## config.mk

```make
export PLATFORM = asap7
export DESIGN_NAME = uart_cmd_dispatcher
export DESIGN_NICKNAME = d
export VERILOG_FILES = /design/src/rtl/uart_cmd_pkg.sv /design/src/rtl/uart_edge_detect.sv /design/src/rtl/uart_cmd_dispatcher.sv
export SDC_FILE = /design/constraint.sdc
export NUM_CORES = 1
export LEC_CHECK = 0
export ABC_CLOCK_PERIOD_IN_PS = 520
export BUFFER_PORTS_ARGS = -buffer_cell BUFx4_ASAP7_75t_R
export CORE_ASPECT_RATIO = 0.7
export CORE_UTILIZATION = 46
export CORNER = BC
export DETAILED_ROUTE_END_ITERATION = 10
export MAX_ROUTING_LAYER = M5
export PLACE_DENSITY = 0.67
export SYNTH_ARGS = -nofsm -noshare
export SYNTH_HDL_FRONTEND = slang
export SYNTH_SLANG_ARGS = --single-unit
```

## constraint.sdc

```tcl
# times in ps, capacitances in fF
create_clock -name clk_9k6 -period 520 [get_ports clk_9k6]
set_input_delay 130 -clock clk_9k6 [delete_from_list [all_inputs] [get_ports clk_9k6]]
set_output_delay 130 -clock clk_9k6 [all_outputs]
set_load 2 [all_outputs]
```

## src/rtl/uart_cmd_pkg.sv

```systemverilog
`default_nettype none
// ============================================================================
// Module      : uart_cmd_pkg
// Description : Shared definitions for the UART command dispatcher.
//               Holds the FSM state encoding, command and response codes,
//               the continuous-mode and read-kind enums, and a helper that
//               packs a response word.
// Ports       : none (package)
// Revision    : 1.0 - initial release
// ============================================================================
package uart_cmd_pkg;

  // FSM state encoding
  localparam logic [2:0] ST_IDLE        = 3'd0;
  localparam logic [2:0] ST_DECODE      = 3'd1;
  localparam logic [2:0] ST_SENSOR_REQ  = 3'd2;
  localparam logic [2:0] ST_SENSOR_WAIT = 3'd3;
  localparam logic [2:0] ST_LOAD_TX     = 3'd4;
  localparam logic [2:0] ST_TX_WAIT     = 3'd5;

  // Command codes (upper byte of the received word)
  localparam logic [7:0] CMD_STATUS    = 8'h00;
  localparam logic [7:0] CMD_TEMP      = 8'h01;
  localparam logic [7:0] CMD_HUM       = 8'h02;
  localparam logic [7:0] CMD_CONT_TEMP = 8'h03;
  localparam logic [7:0] CMD_CONT_HUM  = 8'h04;
  localparam logic [7:0] CMD_STOP_TEMP = 8'h05;
  localparam logic [7:0] CMD_STOP_HUM  = 8'h06;

  // Response codes (upper byte of the transmitted word)
  localparam logic [7:0] RSP_STATUS_OK = 8'h1F;
  localparam logic [7:0] RSP_SENS_ERR  = 8'h1E;
  localparam logic [7:0] RSP_TEMP      = 8'h09;
  localparam logic [7:0] RSP_HUM       = 8'h08;
  localparam logic [7:0] RSP_STOP_TEMP = 8'h0A;
  localparam logic [7:0] RSP_STOP_HUM  = 8'h0B;
  localparam logic [7:0] RSP_BAD_CMD   = 8'hFF;
  localparam logic [7:0] RSP_BAD_ADDR  = 8'hFE;
  localparam logic [7:0] RSP_TIMEOUT   = 8'hFD;

  typedef enum logic [1:0] {
    CONT_OFF  = 2'd0,
    CONT_TEMP = 2'd1,
    CONT_HUM  = 2'd2
  } cont_mode_e;

  typedef enum logic [1:0] {
    KIND_STATUS = 2'd0,
    KIND_TEMP   = 2'd1,
    KIND_HUM    = 2'd2
  } read_kind_e;

  function automatic logic [15:0] rsp_word(input logic [7:0] code,
                                           input logic [7:0] payload);
    return {code, payload};
  endfunction

endpackage
`default_nettype wire

```

## src/rtl/uart_edge_detect.sv

```systemverilog
`default_nettype none
// ============================================================================
// Module      : uart_edge_detect
// Description : Rising-edge detector. The input is compared against a
//               registered copy of itself; o_rise is high for the cycle in
//               which the input is 1 and its previous-cycle value was 0.
// Ports       : clk_9k6 - clock
//               rst_n   - synchronous active-low reset
//               i_sig   - level input
//               o_rise  - one-cycle rising-edge indication
// Revision    : 1.0 - initial release
// ============================================================================
module uart_edge_detect (
  input  logic clk_9k6,
  input  logic rst_n,
  input  logic i_sig,
  output logic o_rise
);

  logic r_prev;

  always_ff @(posedge clk_9k6) begin
    if (!rst_n) r_prev <= 1'b0;
    else        r_prev <= i_sig;
  end

  assign o_rise = i_sig & ~r_prev;

endmodule
`default_nettype wire

```

## src/rtl/uart_cmd_dispatcher.sv

```systemverilog
`default_nettype none
// ============================================================================
// Module      : uart_cmd_dispatcher
// Description : Takes command words from the UART receiver, validates them,
//               issues one sensor read, and returns a 16-bit response to the
//               UART transmitter. Supports a continuous-monitoring mode that
//               periodically re-reads one sensor and streams the results.
// Ports       : clk_9k6             - baud-rate clock
//               rst_n               - synchronous active-low reset
//               data_recevied       - rx word [15:8] cmd, [7:0] address
//               data_ready_to_read  - rx valid level (rising edge used)
//               finish_transmission - tx done level (rising edge used)
//               data_to_send        - response word [15:8] code, [7:0] data
//               enable_transmiter   - one-cycle tx start pulse
//               sensor_req          - one-cycle sensor read request
//               sensor_addr         - sensor address of the current read
//               sensor_done         - sensor result strobe
//               sensor_error        - sensor fault (with sensor_done)
//               sensor_temp         - temperature (with sensor_done)
//               sensor_hum          - humidity (with sensor_done)
//               overrun             - sticky dropped-command flag
// Revision    : 1.0 - initial release
// ============================================================================
module uart_cmd_dispatcher
  import uart_cmd_pkg::*;
#(
  parameter int NUM_SENSORS    = 32,
  parameter int TIMEOUT_CYCLES = 9600,
  parameter int CONT_PERIOD    = 19200
) (
  input  logic        clk_9k6,
  input  logic        rst_n,
  input  logic [15:0] data_recevied,
  input  logic        data_ready_to_read,
  input  logic        finish_transmission,
  output logic [15:0] data_to_send,
  output logic        enable_transmiter,
  output logic        sensor_req,
  output logic [7:0]  sensor_addr,
  input  logic        sensor_done,
  input  logic        sensor_error,
  input  logic [7:0]  sensor_temp,
  input  logic [7:0]  sensor_hum,
  output logic        overrun
);

  localparam int c_TW = $clog2(TIMEOUT_CYCLES + 1);
  localparam int c_PW = $clog2(CONT_PERIOD + 1);
  localparam logic [c_TW-1:0] c_TO_LAST  = c_TW'(TIMEOUT_CYCLES - 1);
  localparam logic [c_PW-1:0] c_PER_LAST = c_PW'(CONT_PERIOD - 1);
  localparam logic [8:0]      c_NUM_SENS = 9'(NUM_SENSORS);

  logic             w_rx_rise;
  logic             w_fin_rise;
  logic             w_pend_take;
  logic [7:0]       w_cmd;
  logic [7:0]       w_addr;
  logic             w_addr_bad;

  logic [2:0]       r_state;
  logic             r_pend_valid;
  logic [15:0]      r_pend_data;
  logic [15:0]      r_cur;
  read_kind_e       r_kind;
  cont_mode_e       r_cont_mode;
  logic [7:0]       r_cont_addr;
  logic [7:0]       r_sensor_addr;
  logic [15:0]      r_tx_data;
  logic             r_overrun;
  logic [c_TW-1:0]  r_timer;
  logic [c_PW-1:0]  r_period;

  uart_edge_detect u_rx_edge (
    .clk_9k6 (clk_9k6),
    .rst_n   (rst_n),
    .i_sig   (data_ready_to_read),
    .o_rise  (w_rx_rise)
  );

  uart_edge_detect u_fin_edge (
    .clk_9k6 (clk_9k6),
    .rst_n   (rst_n),
    .i_sig   (finish_transmission),
    .o_rise  (w_fin_rise)
  );

  // IDLE empties the buffer this cycle, so a word arriving now still fits.
  assign w_pend_take = (r_state == ST_IDLE) && r_pend_valid;
  assign w_cmd       = r_cur[15:8];
  assign w_addr      = r_cur[7:0];
  assign w_addr_bad  = ({1'b0, w_addr} >= c_NUM_SENS);

  always_ff @(posedge clk_9k6) begin
    if (!rst_n) begin
      r_state       <= ST_IDLE;
      r_pend_valid  <= 1'b0;
      r_pend_data   <= '0;
      r_cur         <= '0;
      r_kind        <= KIND_STATUS;
      r_cont_mode   <= CONT_OFF;
      r_cont_addr   <= '0;
      r_sensor_addr <= '0;
      r_tx_data     <= '0;
      r_overrun     <= 1'b0;
      r_timer       <= '0;
      r_period      <= '0;
    end else begin
      // One-entry pending buffer, filled in every FSM state
      if (w_rx_rise) begin
        if (r_pend_valid && !w_pend_take) begin
          r_overrun <= 1'b1;
        end else begin
          r_pend_valid <= 1'b1;
          r_pend_data  <= data_recevied;
        end
      end else if (w_pend_take) begin
        r_pend_valid <= 1'b0;
      end

      case (r_state)
        ST_IDLE: begin
          r_timer <= '0;
          if (r_pend_valid) begin
            r_cur    <= r_pend_data;
            r_period <= '0;
            r_state  <= ST_DECODE;
          end else if (r_cont_mode != CONT_OFF) begin
            if (r_period == c_PER_LAST) begin
              r_period      <= '0;
              r_kind        <= (r_cont_mode == CONT_TEMP) ? KIND_TEMP : KIND_HUM;
              r_sensor_addr <= r_cont_addr;
              r_state       <= ST_SENSOR_REQ;
            end else begin
              r_period <= r_period + c_PW'(1);
            end
          end else begin
            r_period <= '0;
          end
        end

        ST_DECODE: begin
          r_state <= ST_LOAD_TX;
          if (w_cmd > CMD_STOP_HUM) begin
            r_tx_data <= rsp_word(RSP_BAD_CMD, 8'h00);
          end else if (w_addr_bad) begin
            r_tx_data <= rsp_word(RSP_BAD_ADDR, 8'h00);
          end else begin
            case (w_cmd)
              CMD_STATUS: begin
                r_kind        <= KIND_STATUS;
                r_sensor_addr <= w_addr;
                r_state       <= ST_SENSOR_REQ;
              end
              CMD_TEMP: begin
                r_kind        <= KIND_TEMP;
                r_sensor_addr <= w_addr;
                r_state       <= ST_SENSOR_REQ;
              end
              CMD_HUM: begin
                r_kind        <= KIND_HUM;
                r_sensor_addr <= w_addr;
                r_state       <= ST_SENSOR_REQ;
              end
              CMD_CONT_TEMP: begin
                r_cont_mode   <= CONT_TEMP;
                r_cont_addr   <= w_addr;
                r_kind        <= KIND_TEMP;
                r_sensor_addr <= w_addr;
                r_state       <= ST_SENSOR_REQ;
              end
              CMD_CONT_HUM: begin
                r_cont_mode   <= CONT_HUM;
                r_cont_addr   <= w_addr;
                r_kind        <= KIND_HUM;
                r_sensor_addr <= w_addr;
                r_state       <= ST_SENSOR_REQ;
              end
              CMD_STOP_TEMP: begin
                if (r_cont_mode == CONT_TEMP) begin
                  r_cont_mode <= CONT_OFF;
                  r_tx_data   <= rsp_word(RSP_STOP_TEMP, 8'h00);
                end else begin
                  r_tx_data   <= rsp_word(RSP_BAD_CMD, 8'h00);
                end
              end
              CMD_STOP_HUM: begin
                if (r_cont_mode == CONT_HUM) begin
                  r_cont_mode <= CONT_OFF;
                  r_tx_data   <= rsp_word(RSP_STOP_HUM, 8'h00);
                end else begin
                  r_tx_data   <= rsp_word(RSP_BAD_CMD, 8'h00);
                end
              end
              default: r_tx_data <= rsp_word(RSP_BAD_CMD, 8'h00);
            endcase
          end
        end

        ST_SENSOR_REQ: begin
          r_timer <= '0;
          r_state <= ST_SENSOR_WAIT;
        end

        ST_SENSOR_WAIT: begin
          // A result arriving on the final timeout cycle still counts.
          if (sensor_done) begin
            r_timer <= '0;
            r_state <= ST_LOAD_TX;
            if (sensor_error) begin
              r_tx_data <= rsp_word(RSP_SENS_ERR, 8'h00);
            end else begin
              case (r_kind)
                KIND_TEMP: r_tx_data <= rsp_word(RSP_TEMP, sensor_temp);
                KIND_HUM:  r_tx_data <= rsp_word(RSP_HUM, sensor_hum);
                default:   r_tx_data <= rsp_word(RSP_STATUS_OK, 8'h00);
              endcase
            end
          end else if (r_timer == c_TO_LAST) begin
            r_timer     <= '0;
            r_cont_mode <= CONT_OFF;
            r_tx_data   <= rsp_word(RSP_TIMEOUT, 8'h00);
            r_state     <= ST_LOAD_TX;
          end else begin
            r_timer <= r_timer + c_TW'(1);
          end
        end

        ST_LOAD_TX: begin
          r_timer <= '0;
          r_state <= ST_TX_WAIT;
        end

        ST_TX_WAIT: begin
          if (w_fin_rise || (r_timer == c_TO_LAST)) begin
            r_timer <= '0;
            r_state <= ST_IDLE;
          end else begin
            r_timer <= r_timer + c_TW'(1);
          end
        end

        default: r_state <= ST_IDLE;
      endcase
    end
  end

  assign data_to_send      = r_tx_data;
  assign enable_transmiter = (r_state == ST_LOAD_TX);
  assign sensor_req        = (r_state == ST_SENSOR_REQ);
  assign sensor_addr       = r_sensor_addr;
  assign overrun           = r_overrun;

endmodule
`default_nettype wire

```

==> flow_metrics.tcl, run 1 <==
set metrics [dict create \
    outcome "completed" \
    rows 37 \
    end_kind "output port" \
    synth_area_sq_um 68.92 \
    dr.pass1.iters 4 \
    fin_crit_ps 313.7 \
    routed_wl_microns 1191 \
    dp_cells 623 \
    cp_max_fo 9 \
    path_class "flop to output port" \
    routed_via_density 7.111 \
    crit_end "sensor_req" \
    reg2reg_to "sensor_addr[0]" \
    path_clk_slew_ps 22 \
    finalCoreUtilization 0.5304 \
    wl_m2_microns 595 \
    yosys.area.top_type "DFFHQNx1" \
    dp_hpwl_microns 852.2 \
    ys_top_cells_by_area "DFFHQNx1, OA211x2, NAND2x1" \
    required_ps 390 \
    rsz0062_at_grt "false" \
    whs_ps 37.66 \
    root_buffer "BUFx4" \
    max_freq_mhz 3188 \
    synth_comb_area_leader "simple AND/OR/NAND/NOR gates" \
    async_flop_share 0 \
    layout-drive-gt1-share 0.3805 \
    path_buf_inv 2 \
    multiInputGateArea_sq_um 34.29 \
    antenna_cells 0 \
    core_area_sq_um 145.7 \
    cellPowerDensity_nw_per_um2 11610 \
    grt_pass1_vias 4090 \
    critPathMaxStageDelay_ps 59 \
    io_pins 65 \
    drv_slew 0 \
    r2r_cells 6 \
    netlist-cell-type-count 33 \
    cts_tree "done" \
    drt-wirelength-per-cell_microns 1.864 \
    tightest_slew_ps 194.0 \
    crit_chain "INVx1, AND3x1, BUFx4" \
    ir_drop_mv 2.786 \
    drtIter0Drc 114 \
    dieArea_sq_um 203.5 \
    cts_setup_buffers 0 \
    cts_buffer_depth 2 \
    relSlewSlack 0.3938 \
    die_y_microns 12.24 \
    drv_cap 0 \
    area_growth_pct 12.10 \
    crit_path_start "r_state[1]" \
    synth_seq_cells 101 \
    floorplan.initialDensity 0.4732 \
    leakage_uw 0.05022 \
    synth-compound-area-share 0.2202 \
    postSynthCellCount 519 \
    fin_nets 598 \
    m3_length_microns 490 \
    synth_area_per_cell_sq_um 0.1328 \
    grt_max_degree 75 \
    seqCellArea_sq_um 29.45 \
    yosysSeqAreaShare 0.4273 \
    r2r-start "r_period[0]" \
    synth_top_cell_area_share 0.4273 \
    tns_ps 0 \
    final_cell_mix "DFFHQNx1, BUFx4, NAND2x1, INVx1, OA211x2" \
    vias 4544 \
    track_usage 0.09590 \
    final_cells 639 \
    hold_viol_final 0 \
    hold_buffers 0 \
    setup_violations 0 \
    finalCritPeriodShare 0.6033 \
    fin_area_sq_um 77.26 \
    postRouteAntennaNets 0 \
    drc_errors 0 \
    die_x_microns 16.63 \
    clk-insertion-delay-late_ps 51 \
    cts.sinks 101 \
    synth_nets 557 \
    final_common_cell "DFFHQNx1" \
    port-buffer-count 64 \
    grt_first_pass_wirelength_microns 1962 \
    worstPathArrival_ps 184 \
    place_area_sq_um 74.82 \
    min_path_type "flop to flop" \
    cp_num_cells 3 \
    crit_slowest_cell "DFFHQNx1" \
    critPathTopFamily "flip-flops" \
    gp_congestion 0.5816 \
    cts_buffers 9 \
    htree_num_levels 3 \
    cts-resized-gates 0 \
    synthSimpleGateAreaFrac 0.2515 \
    num-fill-cells 729 \
    reg2reg_slack_ps 254 \
    ys.flop_type "DFFHQNx1" \
    synthXorXnorAreaFrac 0.02581 \
    ys_warn_count 1 \
    synthAdderAreaFrac 0 \
    holdPathStages 1 \
    startpoint_type "flop" \
    m4_wirelength_microns 80 \
    finClkSkew_ps 4.537 \
    gr-total-overflow 0 \
]
-- Yosys cell counts, types with 6 or more instances --
library cell  count
AND2x2           45
AND3x1           27
AO21x1           10
AO22x1            9
AO32x1           10
AOI211x1          9
BUFx2            25
BUFx3             6
DFFHQNx1        101
INVx1            53
NAND2x1          55
NOR2x1           10
OA211x2          49
OA21x2           19
OAI21x1          16
OR2x2             6
OR3x1            20
OR4x1            12
XOR2x2            7
-- worst min path at each step --
stage / startpoint / end / slack [ps]
after floorplan: data_to_send[11] / data_to_send[11] / 35
after global placement: r_cont_addr[7] / r_cont_addr[7] / 37
after detailed placement: r_cont_addr[7] / r_cont_addr[7] / 37
after CTS: data_to_send[11] / data_to_send[11] / 38
after global routing: r_cont_addr[7] / r_cont_addr[7] / 39
final: r_cont_addr[7] / r_cont_addr[7] / 38
-- cells by family after synthesis --
family / after synthesis
buffers and inverters: 88
DFF: 101
AOI/OAI and AO/OA: 129
xor gates and xnor gates: 11
and+or+nand+nor: 190
-- area by class of cell --
| type | instances | area share |
|---|---|---|
| tap | 74 | 0.02793 |
| multi-input combinational | 330 | 0.4439 |
| clock inverter | 2 | 0.002265 |
| inverter | 54 | 0.03095 |
| timing repair buffer | 64 | 0.08454 |
| sequential | 101 | 0.3812 |
| clock buffer | 14 | 0.02925 |
-- stage by stage --
stage               setup WS (ps)  total power, uW
floorplan                   250.9            650.7
global placement            228.3            689.4
detailed placement          224.2            691.9
CTS                         204.5            900.9
global route                197.9            925.9
finish                      206.3            896.6
-- routing by layer --
layer	part of all wire	track usage
M7	0	-
M6	0	-
M5	0.020	0.01794
M4	0.067	0.02749
M3	0.41	0.1194
M2	0.50	0.1987
-- flip-flops by register name (all words and copies together), names as in the netlist --
register           flops
r_pend_valid           1
r_kind                 2
r_state                3
r_cur                 16
r_cont_addr            8
overrun                1
sensor_addr            8
u_rx_edge.r_prev       1
u_fin_edge.r_prev      1
r_pend_data           16
r_timer               14
data_to_send          13
r_period              15
r_cont_mode            2
-- worst reg2reg max path: stages (launching register included) --
cell and delay [ps]:
DFFHQNx1 50, OR4x1 34, OR4x1 31, OR4x1 31
AO22x1 62, AOI211x1 32, OA21x2 20
-- report_power, final --
part           internal (uW)  leakage [uW]  switching (uW)
registers                354        0.0165            34.8
clock network            117       0.00213             100
logic                    144        0.0316             146
Note: power is estimated with default switching activity, not from simulation.
==> run 2, diff against run 1 <==
--- a/config.mk
+++ b/config.mk
@@ -5,7 +5,8 @@
 export SDC_FILE = /design/constraint.sdc
 export NUM_CORES = 1
 export LEC_CHECK = 0
-export ABC_CLOCK_PERIOD_IN_PS = 520
+export ABC_AREA = 1
+export ABC_CLOCK_PERIOD_IN_PS = 290
 export BUFFER_PORTS_ARGS = -buffer_cell BUFx4_ASAP7_75t_R
 export CORE_ASPECT_RATIO = 0.7
 export CORE_UTILIZATION = 46
==> constraint.sdc (replaced) <==
# times in ps, capacitances in fF
create_clock -name clk_9k6 -period 290 [get_ports clk_9k6]
set_input_delay 72.5 -clock clk_9k6 [delete_from_list [all_inputs] [get_ports clk_9k6]]
set_output_delay 72.5 -clock clk_9k6 [all_outputs]
set_load 2 [all_outputs]
==> run 2 against run 1 <==
Register-to-register slack lost 220 ps. Critical path depth grew 1. Die area rose by 9.1%. Final cell count up 18%. Area after synthesis up 11%. Total power rose by 110%. Via count is 9.4% higher. Combinational power rose to 2.7 times the previous value. Design area rose by 12%.
==> flow_metrics.tcl, run 2 <==
set metrics [dict create \
    outcome "completed" \
    final_cell_mix "DFFHQNx1, INVx1, BUFx4, NOR2x1, NAND2x1" \
    synthAdderAreaFrac 0 \
    worstPathArrival_ps 196 \
    startpoint_type "flop" \
    finalCritPeriodShare 0.9256 \
    ys_top_cells_by_area "DFFHQNx1, NOR2x1, NAND2x1" \
    ir_drop_mv 5.898 \
    synth_seq_cells 101 \
    io_pins 65 \
    drv_slew 0 \
    cts_setup_buffers 0 \
    crit_path_start "r_state[2]" \
    dieArea_sq_um 222.2 \
    gp_congestion 0.5897 \
    fin_nets 707 \
    cp_max_fo 9 \
    path_clk_slew_ps 25 \
    clk-insertion-delay-late_ps 51 \
    r2r-start "r_state[2]" \
    cts_buffer_depth 2 \
    synth_area_sq_um 76.28 \
    gr-total-overflow 0 \
    fin_crit_ps 268.4 \
    synthXorXnorAreaFrac 0.01261 \
    dr.pass1.iters 2 \
    layout-drive-gt1-share 0.2611 \
    finClkSkew_ps 4.534 \
    end_kind "output port" \
    grt_max_degree 31 \
    cellPowerDensity_nw_per_um2 21730 \
    ys.flop_type "DFFHQNx1" \
    path_class "flop to output port" \
    routed_via_density 6.612 \
    floorplan.initialDensity 0.4724 \
    hp-start "r_pend_data[5]" \
    synth_comb_area_leader "simple AND/OR/NAND/NOR gates" \
    postRouteAntennaNets 0 \
    cts_buffers 9 \
    core_area_sq_um 161.5 \
    synth_nets 648 \
    tns_ps 0 \
    drtIter0Drc 85 \
    drc_errors 0 \
    hold_viol_final 0 \
    grt_pass1_vias 4828 \
    yosys.cell_count.top_type "DFFHQNx1" \
    area_growth_pct 13.28 \
    rows 39 \
    max_freq_mhz 3725 \
    drv_cap 0 \
    root_buffer "BUFx4" \
    final_common_cell "DFFHQNx1" \
    required_ps 218 \
    synth-compound-area-share 0.2292 \
    yosysSeqAreaShare 0.3861 \
    finalCoreUtilization 0.5351 \
    postSynthCellCount 610 \
    port-buffer-count 64 \
    hold_buffers 0 \
    cts_tree "done" \
    wl_m2_microns 584 \
    grt_first_pass_wirelength_microns 2176 \
    setup_violations 0 \
    cts-resized-gates 0 \
    cts.sinks 101 \
    htree_num_levels 3 \
    reg_top3 "r_cur: 16 flops, r_pend_data: 16 flops, r_period: 15 flops" \
    drt-wirelength-per-cell_microns 1.719 \
    die_x_microns 17.39 \
    m3_length_microns 591 \
    m4_wirelength_microns 76 \
    die_y_microns 12.77 \
    relSlewSlack 0.7528 \
    rsz0062_at_grt "false" \
    tightest_slew_ps 79.10 \
    leakage_uw 0.05224 \
    dp_hpwl_microns 998.4 \
    yosys.area.top_type "DFFHQNx1" \
    synth_top_cell_area_share 0.3861 \
    netlist-cell-type-count 33 \
    antenna_cells 0 \
    synthSimpleGateAreaFrac 0.2915 \
    async_flop_share 0 \
    ys_warn_count 1 \
    num-fill-cells 860 \
    synth_area_per_cell_sq_um 0.1251 \
    track_usage 0.09578 \
    min_path_type "flop to flop" \
    vias 4972 \
    yosys-top-cells-count "DFFHQNx1, INVx1, NOR2x1" \
    routed_wl_microns 1293 \
]
## run 2: cell count changes in the layout (fill, tap and decap cells not counted), sizes merged, moves of 9 or more
cell	delta
NOR2	+63
AOI21	+38
INV	+38
AO21	+34
OA211	-30
OR3	-20
AND2	-15
NAND3	+13
AO32	-10
NAND2	+9
OR4	-9
## run 2: logic make-up (layout without fill, tap and decap cells)
kind of cell	after synthesis	after routing
flops	101	101
simple gates	230	230
xor+xnor	6	6
compound gates	158	158
buf+inv	115	179
## run 2: metal layers
metal / part of all wire / vias to the layer above / global-route usage
M7: 0 / - / -
M6: 0 / 0 / -
M5: 0.031 / 0 / 0.02203
M4: 0.059 / 48 / 0.02674
M3: 0.46 / 172 / 0.1332
M2: 0.45 / 2658 / 0.1796
M1: - / 2094 / -
## run 2: cell type report
class / instances / area [sq um] / area share
timing repair buffer: 72 / 7.232 / 0.08368
inverter: 91 / 4.112 / 0.04758
multi-input combinational: 394 / 40.68 / 0.4707
sequential: 101 / 29.45 / 0.3408
clock buffer: 10 / 1.356 / 0.01569
tap: 78 / 2.274 / 0.02632
clock inverter: 6 / 1.312 / 0.01518
## run 2: stage by stage
stage          cells  power, uW  hold WS [ps]  setup slack, ps  cell area, sq um
3_3_place_gp     736       1548         36.04            43.87             83.75
4_1_cts          752       1891         35.84            20.90             86.42
2_1_floorplan    610       1430         35.11            62.87             76.28
5_1_grt          752       1943         34.43            11.57             86.42
3_5_place_dp     736       1555         36.35            39.86             83.75
6_report         752       1878         35.82            21.57             86.42
## run 2: worst max-delay path: stages, from the launching register on
cell	delay (ps)
DFFHQNx1	68
INVx4	16
NAND2x1	19
NOR2x1	17
BUFx4	23
## run 2: worst paths after layout
| path | to | slack, ps | cells after the start |
|---|---|---|---|
| max | enable_transmiter | 22 | 4 |
| max reg2reg | r_pend_data[9] | 36 | 7 |
| min reg2reg | r_cur[5] | 36 | 1 |
| min | r_cur[5] | 36 | 1 |
## run 2: report_power, final
part           total [uW]  internal [uW]  leakage (uW)  switching (uW)
combinational         786            309        0.0340             477
clock                 351            142       0.00174             208
sequential            741            665        0.0165            76.3
